## src/rtl/dc_fu_dma_burst_manager.sv

```systemverilog
// AXI4 read-channel burst manager for the fetch-unit DMA: credit-gated AR issue,
// R beat accounting, burst-length checking and sticky worst-RRESP capture.
module dc_fu_dma_burst_manager #(
    parameter int TRANS_COUNT_WIDTH = 12,
    parameter int BURST_LEN         = 16,
    parameter int MAX_OUTSTANDING   = 4,
    parameter int SPACE_WIDTH       = 10
) (
    input  logic                         clk,
    input  logic                         nrst,
    input  logic                         en,
    input  logic                         start_fetch,
    input  logic [TRANS_COUNT_WIDTH-1:0] trans_count,
    input  logic [SPACE_WIDTH-1:0]       fifo_space,
    input  logic                         error_clr,
    output logic                         axi_arvalid,
    input  logic                         axi_arready,
    input  logic                         axi_rvalid,
    output logic                         axi_rready,
    input  logic                         axi_rlast,
    input  logic [1:0]                   axi_rresp,
    output logic                         next_addr,
    output logic                         busy,
    output logic                         done,
    output logic [1:0]                   error_flag,
    output logic                         len_err
);

    localparam int TCW = TRANS_COUNT_WIDTH;
    localparam int OW  = 4;
    localparam int BCW = $clog2(BURST_LEN + 1) + 1;
    localparam int CW  = ((SPACE_WIDTH > OW + BCW) ? SPACE_WIDTH : OW + BCW) + 2;

    typedef enum logic [1:0] {
        ST_IDLE  = 2'd0,
        ST_RUN   = 2'd1,
        ST_DRAIN = 2'd2
    } state_t;

    state_t           state_q, state_d;
    logic [TCW-1:0]   remaining_ar_q, remaining_ar_d;
    logic [TCW-1:0]   remaining_r_q, remaining_r_d;
    logic [OW-1:0]    outstanding_q, outstanding_d;
    logic [BCW-1:0]   beat_cnt_q, beat_cnt_d;
    logic             arvalid_q, arvalid_d;
    logic             done_q, done_d;
    logic [1:0]       error_q, error_d;
    logic             len_err_q, len_err_d;

    logic             ar_hs;
    logic             r_hs;
    logic             r_last_hs;
    logic             start_go;
    logic [OW-1:0]    out_post;

    // Space still owed to in-flight bursts plus one more burst must fit in the FIFO.
    function automatic logic issue_ok(input logic [TCW-1:0]         rem,
                                      input logic [OW-1:0]          outs,
                                      input logic [BCW-1:0]         beats,
                                      input logic [SPACE_WIDTH-1:0] space);
        logic [CW-1:0] held;
        logic [CW-1:0] used;
        logic [CW-1:0] need;
        held = CW'(outs) * CW'(BURST_LEN);
        used = (CW'(beats) > held) ? held : CW'(beats);
        need = held - used + CW'(BURST_LEN);
        return (rem != '0) && (outs < OW'(MAX_OUTSTANDING)) && (CW'(space) >= need);
    endfunction

    assign busy        = (state_q != ST_IDLE);
    assign axi_rready  = busy && en;
    assign axi_arvalid = arvalid_q;
    assign ar_hs       = arvalid_q && axi_arready;
    assign next_addr   = ar_hs;
    assign r_hs        = axi_rvalid && axi_rready;
    assign r_last_hs   = r_hs && axi_rlast;
    assign start_go    = (state_q == ST_IDLE) && en && start_fetch && (trans_count != '0);
    assign out_post    = outstanding_q + OW'(ar_hs);
    assign done        = done_q;
    assign error_flag  = error_q;
    assign len_err     = len_err_q;

    always_comb begin
        remaining_ar_d = remaining_ar_q;
        if (start_go)
            remaining_ar_d = trans_count;
        else if (ar_hs && remaining_ar_q != '0)
            remaining_ar_d = remaining_ar_q - TCW'(1);
    end

    always_comb begin
        remaining_r_d = remaining_r_q;
        if (start_go)
            remaining_r_d = trans_count;
        else if (r_last_hs && remaining_r_q != '0)
            remaining_r_d = remaining_r_q - TCW'(1);
    end

    always_comb begin
        outstanding_d = outstanding_q;
        case ({ar_hs, r_last_hs && (outstanding_q != '0)})
            2'b10:   outstanding_d = outstanding_q + OW'(1);
            2'b01:   outstanding_d = outstanding_q - OW'(1);
            default: outstanding_d = outstanding_q;
        endcase
    end

    // A burst that overruns BURST_LEN keeps counting (saturating) until its rlast.
    always_comb begin
        beat_cnt_d = beat_cnt_q;
        len_err_d  = len_err_q;
        if (r_hs) begin
            if (axi_rlast) begin
                beat_cnt_d = '0;
                if (beat_cnt_q != BCW'(BURST_LEN - 1))
                    len_err_d = 1'b1;
            end else begin
                if (beat_cnt_q != '1)
                    beat_cnt_d = beat_cnt_q + BCW'(1);
                if (beat_cnt_q == BCW'(BURST_LEN - 1))
                    len_err_d = 1'b1;
            end
        end
        if (en && error_clr)
            len_err_d = 1'b0;
    end

    always_comb begin
        error_d = error_q;
        if (en && error_clr)
            error_d = 2'b00;
        else if (r_hs && (axi_rresp > error_q))
            error_d = axi_rresp;
    end

    always_ff @(posedge clk or negedge nrst) begin
        if (!nrst) begin
            remaining_ar_q <= '0;
            remaining_r_q  <= '0;
            outstanding_q  <= '0;
            beat_cnt_q     <= '0;
            error_q        <= 2'b00;
            len_err_q      <= 1'b0;
            arvalid_q      <= 1'b0;
            done_q         <= 1'b0;
        end else begin
            remaining_ar_q <= remaining_ar_d;
            remaining_r_q  <= remaining_r_d;
            outstanding_q  <= outstanding_d;
            beat_cnt_q     <= beat_cnt_d;
            error_q        <= error_d;
            len_err_q      <= len_err_d;
            arvalid_q      <= arvalid_d;
            done_q         <= done_d;
        end
    end

    // FSM state register
    always_ff @(posedge clk or negedge nrst) begin
        if (!nrst)
            state_q <= ST_IDLE;
        else
            state_q <= state_d;
    end

    // FSM next state; counters reflect any handshake taken this cycle
    always_comb begin
        state_d = state_q;
        case (state_q)
            ST_IDLE: begin
                if (start_go)
                    state_d = ST_RUN;
            end
            ST_RUN: begin
                if (en && remaining_ar_d == '0)
                    state_d = (remaining_r_d == '0) ? ST_IDLE : ST_DRAIN;
            end
            ST_DRAIN: begin
                if (en && remaining_r_d == '0)
                    state_d = ST_IDLE;
            end
            default: state_d = ST_IDLE;
        endcase
    end

    // FSM outputs; a handshaking AR re-evaluates credit so bursts can issue back to back
    always_comb begin
        arvalid_d = arvalid_q && !ar_hs;
        done_d    = 1'b0;
        case (state_q)
            ST_IDLE: begin
                if (en && start_fetch && trans_count == '0)
                    done_d = 1'b1;
                if (start_go)
                    arvalid_d = issue_ok(trans_count, outstanding_q, beat_cnt_q, fifo_space);
            end
            ST_RUN: begin
                if (en && (!arvalid_q || ar_hs))
                    arvalid_d = issue_ok(remaining_ar_d, out_post, beat_cnt_q, fifo_space);
                if (en && state_d == ST_IDLE)
                    done_d = 1'b1;
            end
            ST_DRAIN: begin
                if (en && state_d == ST_IDLE)
                    done_d = 1'b1;
            end
            default: begin
                arvalid_d = 1'b0;
                done_d    = 1'b0;
            end
        endcase
    end

endmodule

```

## config.mk

```make
export PLATFORM = ihp-sg13g2
export DESIGN_NAME = dc_fu_dma_burst_manager
export DESIGN_NICKNAME = d
export VERILOG_FILES = /design/src/rtl/dc_fu_dma_burst_manager.sv
export SDC_FILE = /design/constraint.sdc
export NUM_CORES = 1
export LEC_CHECK = 0
export ABC_AREA = 1
export BUFFER_PORTS_ARGS = -buffer_cell sg13g2_buf_2
export CAP_MARGIN = 5
export CORE_AREA = 25 25 143 134
export CTS_BUF_LIST = sg13g2_buf_8
export CTS_CLUSTER_SIZE = 4
export DETAILED_ROUTE_END_ITERATION = 7
export DIE_AREA = 0 0 168 159
export GPL_TIMING_DRIVEN = 1
export MAX_ROUTING_LAYER = Metal4
export PLACE_DENSITY = 0.73
export SYNTH_ARGS = -nofsm -noshare
export SYNTH_HDL_FRONTEND = slang
export SYNTH_SLANG_ARGS = --single-unit
```

## constraint.sdc

```tcl
create_clock -name clk -period 1.9 [get_ports clk]
set_input_delay 0.19 -clock clk [delete_from_list [all_inputs] [get_ports clk]]
set_output_delay 0.19 -clock clk [all_outputs]
set_load 0.005 [all_outputs]
```

==> flow_summary.toml, run 1 <==
[synth]
synth_nets = 499
synth_xor_xnor_area_share_pct = 5.80
netlist.area_leader.share_pct = 36.5
ys_warn_count = 1
synth-compound-area-share_pct = 11.4
synth_comb_area_leader = "simple AND/OR/NAND/NOR gates"
yosys.area_share.simple_pct = 37.1
synth.distinct_cells = 28
synthCells = 467
synth.avg_cell_area_um2 = 11.8
synthMuxAreaShare_pct = 0
yosysSeqAreaShare_pct = 36.5
syn_area_um2 = 5510
synth_area_leaders = "dfrbpq_1 36%, nand2_1 13%, inv_1 7.8%"
synth_largest_area_cell = "dfrbpq_1"
synth_seq_cells = 41

[clocking]
clock_latency_ns = 0.17
cts-htree-levels = 3
cts_buffer_depth = 2
clkTransAtPathRegs_ns = 0.03
cts-root-buf = "buf_8"
cts_tree = "built"
cts_buffers = 9
cts_sinks = 41
cts_hold_buf = 0

[timing]
rsz0062_at_grt = "yes"
final_hold_viol_count = 0
maxSlewViolCount = 0
max_clock_freq_mhz = 541
holdWs_ns = 0.172
fin_skew_ns = 0.00558
relSlewSlack_pct = 91.7
setup_viol = 0
worst_pin_slew_ns = 0.209
min_period_ns = 1.85
finalCritPeriodShare_pct = 97.4
drv_fanout = 0
tns_ns = 0
setup_ws_ns = 0.0502

[place]
gp_congestion = 0.652
numPortBuffers = 39
hpwl_um = 9290
place_ws_ns = 0.000806

[worst_setup_path]
end_kind = "flop"
cp.arrival_ns = 1.90
required_ns = 1.95
worstSetupStartpointType = "flop"
cp_max_fo = 5
path_class = "reg -> reg"

[power]
comb_power_share_pct = 33.7
clockPowerShare_pct = 20.1
seqPwrFrac_pct = 46.2
vdd_drop_max_mv = 10.3
leakagePower_nw = 385
power.density_nw_per_um2 = 457
total_power_mw = 2.98
net-switching-power_mw = 0.898
swShare_pct = 30.2
power.internal_mw = 2.08

[layout]
final_cell_mix = "95 x nand2_1, 85 x inv_1, 53 x nor2_1"
finalNetCount = 594
final_common_cell = "nand2_1"
final_layout_size_suffix_gt1_share_pct = 15.5
diodes = 0
n_fill_cell = 787
multiInputGateArea_um2 = 3070
seqCellArea_um2 = 2010
syn_to_final_growth_pct = 18.4

[detailed_routing]
post_drt_wl_per_cell_um = 20.0
drt-initial-drc-count = 177
antenna_left = 0
dr_total_vias = 3177
drt-total-wl_um = 11300
first_pass_iters = 4
via_per_inst = 5.60
drc = 0

[run]
cap_violations = 0

[floorplan]
taps = 0
dieArea_um2 = 26700
ios = 40
fp.dieH_um = 159
core_area_um2 = 12400
start_util_pct = 44.4
rows = 28
die_x_um = 168

[hold_path]
worst_hold_path_type = "in -> reg"

[global_routing]
grt_use_total_pct = 7.84
grt_pass1_wl_um = 18000
grt_pass1_vias = 3092
grt_max_degree = 9
grt_remaining_overflow = 0
grt_antenna_before_repair = 0

[outcome]
status = "complete, no violations"
## final timing paths
| check | to | slack [ns] | startpoint | depth (start not counted) |
|---|---|---|---|---|
| worst max-delay path | done$_DFF_PN0_ | 0.05 | remaining_ar_q[0]$_DFF_PN0_ | 15 |
| worst min-delay path | error_flag[0]$_DFFE_PN0P_ | 0.17 | error_clr | 2 |
| worst max register to register | done$_DFF_PN0_ | 0.05 | remaining_ar_q[0]$_DFF_PN0_ | 15 |
| worst min register to register | error_flag[0]$_DFFE_PN0P_ | 0.32 | error_flag[0]$_DFFE_PN0P_ | 2 |
| max in group asynchronous | axi_arvalid$_DFF_PN0_ | 1.15 | nrst | 3 |
| min in group asynchronous | remaining_r_q[1]$_DFF_PN0_ | 0.28 | nrst | 1 |
## power groups by stage
| stage | Combinational [mW] | Clock [mW] | Sequential (mW) |
|---|---|---|---|
| after global placement | 0.901 | 0 | 1.38 |
| after floorplan | 0.707 | 0 | 1.37 |
| after detailed placement | 0.927 | 0 | 1.38 |
| final | 1.01 | 0.599 | 1.37 |
| after CTS | 0.934 | 0.611 | 1.37 |
| after global routing | 1.14 | 0.650 | 1.39 |
## per-stage QoR
step | instances | util [%] | instance area (um2)
after detailed placement | 527 | 48.5 | 6010
after CTS | 543 | 50.5 | 6260
final | 567 | 52.6 | 6520
after floorplan | 467 | - | 5510
after global placement | 527 | 48.5 | 6010
after global routing | 567 | 52.6 | 6520
## final cells by class
class | instances | area share (%)
clock inverters | 7 | 0.584
repair buffers | 90 | 11.2
clock buffers | 9 | 3.26
multi-input cells | 339 | 47.1
flip-flops and latches | 41 | 30.9
inverters | 81 | 6.96
## layer usage
| layer | vias to the layer above | global-route usage [%] | wire length [um] |
|---|---|---|---|
| Metal2 | 1411 | 14.7 | 6490 |
| Metal4 | 0 | 0 | 343 |
| Metal3 | 74 | 8.59 | 4510 |
| Metal1 | 1692 | - | - |
| Metal5 | - | - | 0 |
## Yosys cell counts (all sizes together)
master,instances
nor2b,11
buf,6
and2,3
a21o,2
nand2,103
inv,81
nor4,1
a21oi,43
o21ai,19
nor3,8
a221oi,1
nand2b,20
nor2,62
nand3,34
nand4,5
a22oi,2
xor2,2
nand3b,3
xnor2,20
dfrbpq,41
## flip-flops by register name, indices dropped and copies added, names as in the netlist
| name | cells |
|---|---|
| remaining_ar_q | 12 |
| done | 1 |
| axi_arvalid | 1 |
| error_flag | 2 |
| outstanding_q | 4 |
| beat_cnt_q | 6 |
| remaining_r_q | 12 |
| len_err | 1 |
| state_q | 2 |
## timing repair
action	4_1_cts	5_1_grt
resized for setup	0	21
setup buffers	0	24
setup endpoints to repair	0	4
## cell families (layout without fill, tap and decap cells)
family,Yosys count,count (layout)
compound gates,67,67
xor+xnor,22,22
buf+inv,87,187
flops,41,41
simple gates,250,250
## critical path: stages (launching register included)
cell and delay (ns):
dfrbpq_1 0.19, nor2_1 0.10, nand2b_1 0.10, nor2_1 0.11, nand4_1 0.21, nand2_2 0.10, nor2b_2 0.08, nand3b_1 0.11
nand2_1 0.09, a21oi_1 0.12, nand3_1 0.10, nor2_1 0.11, nand4_1 0.14, nand2_1 0.06, nand2_1 0.07, nand2_2 0.04
(Power assumes the default switching activity.)
==> inputs of run 2 (changes only) <==
--- a/config.mk
+++ b/config.mk
@@ -8,14 +8,14 @@
 export ABC_AREA = 1
 export BUFFER_PORTS_ARGS = -buffer_cell sg13g2_buf_2
 export CAP_MARGIN = 5
-export CORE_AREA = 25 25 143 134
+export CORE_AREA = 25 25 137 129
 export CTS_BUF_LIST = sg13g2_buf_8
 export CTS_CLUSTER_SIZE = 4
 export DETAILED_ROUTE_END_ITERATION = 7
-export DIE_AREA = 0 0 168 159
+export DIE_AREA = 0 0 162 154
 export GPL_TIMING_DRIVEN = 1
 export MAX_ROUTING_LAYER = Metal4
-export PLACE_DENSITY = 0.73
+export PLACE_DENSITY = 0.79
 export SYNTH_ARGS = -nofsm -noshare
 export SYNTH_HDL_FRONTEND = slang
 export SYNTH_SLANG_ARGS = --single-unit
==> run 2 against run 1 <==
Effect of this change:
- total power down 1.2%
- flip-flop and latch count unchanged
- register-to-register slack better by 0.04 ns
- maximum frequency up 2.3%
- global-route usage up 0.51 points
- die area down 6.6%
==> flow_summary.toml, run 2 (same netlist as run 1, synthesis figures left out) <==
[hold_path]
worst_hold_path_type = "in -> reg"
hold_end = "error_flag[0]$_DFFE_PN0P_"
whs_path_depth = 2
min_from = "error_clr"

[layout]
top_regs = "remaining_ar_q: 12 flops, remaining_r_q: 12 flops, beat_cnt_q: 6 flops"
final_layout_size_suffix_gt1_share_pct = 17.2
finalNetCount = 575
multiInputGateArea_um2 = 3100
syn_to_final_growth_pct = 16.3
final_cell_mix = "97 x nand2_1, 84 x inv_1, 48 x nor2_1"
seqCellArea_um2 = 2010
n_fill_cell = 689
diodes = 0
final_common_cell = "nand2_1"
final_cell_area_um2 = 6410

[power]
power.internal_mw = 2.05
clockPowerShare_pct = 20.2
leakagePower_nw = 333
net-switching-power_mw = 0.890
comb_power_share_pct = 32.6
vdd_drop_max_mv = 5.73
total_power_mw = 2.94
power.density_nw_per_um2 = 459
swShare_pct = 30.2
seqPwrFrac_pct = 47.2

[timing]
setup_viol = 0
rsz0062_at_grt = "yes"
max_clock_freq_mhz = 553
final_hold_viol_count = 0
worst_pin_slew_ns = 0.240
setup_ws_ns = 0.0916
relSlewSlack_pct = 90.4
fin_skew_ns = 0.00466
finalCritPeriodShare_pct = 95.2
drv_fanout = 0
holdWs_ns = 0.183
maxSlewViolCount = 0
min_period_ns = 1.81

[worst_setup_path]
crit_chain = "nor2_2 > nand2b_1 > nor2_2 > nand4_1 > nand2_2 > nor2b_2 > nand2b_1 > a21oi_2 > nand2_1 > nor2_1 > nand2_1 > nor2_2 > nand4_1 > nand2_1 > nand2_1 > nand2_1"
worstReg2RegEnd = "done$_DFF_PN0_"
path_class = "reg -> reg"
cpMaxStageDelayCell = "nand4_1"
end_kind = "flop"
regToRegStartpoint = "remaining_ar_q[0]$_DFF_PN0_"
slowest_delay_ns = 0.22
ff2ff_path_depth = 16
cp.arrival_ns = 1.86
cp_max_fo = 5
rrSetupSlack_ns = 0.09
critPathTopFamily = "simple AND/OR/NAND/NOR gates"
crit_top_cell = "nand2_1"
worstSetupStartpointType = "flop"
required_ns = 1.95
path_buf_inv = 0

[floorplan]
core_area_um2 = 11400
dieArea_um2 = 24900
start_util_pct = 48.5
rows = 27
taps = 0
fp.dieH_um = 154
die_x_um = 162
ios = 40

[clocking]
cts_sinks = 41
cts-htree-levels = 3
cts-root-buf = "buf_8"
clock_latency_ns = 0.17
cts_hold_buf = 0
cts_tree = "built"
clkTransAtPathRegs_ns = 0.03
cts_buffers = 9
cts_buffer_depth = 2

[detailed_routing]
drc = 0
dr_total_vias = 3140
post_drt_wl_per_cell_um = 21.1
drt-total-wl_um = 11600
first_pass_iters = 5
drt-metal2-wl_um = 6470
via_per_inst = 5.73
wl_metal4_um = 567
wl_metal3_um = 4520
highest_layer = "Metal4"
drt-initial-drc-count = 228
antenna_left = 0

[place]
placed_area_um2 = 5940
place_ws_ns = 0.00763
hpwl_um = 9270
numPortBuffers = 39
gp_congestion = 0.648

[global_routing]
grt_antenna_before_repair = 0
grt_pass1_vias = 2913
grt_max_degree = 9
grt_use_total_pct = 8.35
grt_pass1_wl_um = 17500
grt_remaining_overflow = 0

[outcome]
status = "complete, no violations"

[run]
cap_violations = 0
[run 2: cell types whose count changed in the layout (fill, tap and decap cells not counted), moves of 2 or more]
| cell | change |
|---|---|
| nand2_2 | -2 |
| a21oi_2 | +4 |
| a21oi_1 | -4 |
| nand2_1 | +2 |
| nor2_1 | -5 |
| nor2_2 | +5 |
| buf_1 | -18 |
[run 2: metrics by stage]
step	cells	setup TNS, ns	utilization [%]
6_report	548	0	56.4
5_1_grt	548	-0.165	56.4
4_1_cts	534	0	54.4
3_5_place_dp	518	0	52.2
3_3_place_gp	518	0	52.2
2_1_floorplan	467	0	-
[run 2: worst max-delay path by stage]
stage / slack [ns] / to / cells after the start / from
after global placement: 0.07 / axi_arvalid$_DFF_PN0_ / 20 / axi_arready
after detailed placement: 0.008 / axi_arvalid$_DFF_PN0_ / 18 / axi_arready
after CTS: 0.03 / axi_arvalid$_DFF_PN0_ / 17 / axi_arvalid$_DFF_PN0_
final: 0.09 / done$_DFF_PN0_ / 16 / remaining_ar_q[0]$_DFF_PN0_
after floorplan: 0.30 / done$_DFF_PN0_ / 15 / state_q[1]$_DFF_PN0_
after global routing: -0.06 / done$_DFF_PN0_ / 16 / remaining_ar_q[0]$_DFF_PN0_
[run 2: power groups by stage]
stage                     clock network, mW  logic, mW  registers [mW]
final                                 0.594      0.959            1.39
after global routing                  0.635       1.08            1.40
after CTS                             0.600      0.901            1.38
after detailed placement                  0      0.897            1.39
after global placement                    0      0.861            1.39
after floorplan                           0      0.707            1.37
[run 2: metal layers]
metal   vias to the layer above  GRT usage (%)
Metal1                     1648              -
Metal2                     1390           16.0
Metal3                      102           8.64
Metal4                        0          0.344
Metal5                        -              -
[run 2: repair_timing]
action,CTS,global route
gates resized for setup,0,30
hold endpoints to repair,0,0
setup buffers,0,14
setup endpoints to repair,0,4
[run 2: area by class of cell]
type / instances / area share [%]
inverters: 81 / 7.11
clock buffers: 9 / 3.31
flip-flops and latches: 41 / 31.4
repair buffers: 71 / 9.26
clock inverters: 7 / 0.595
multi-input cells: 339 / 48.3
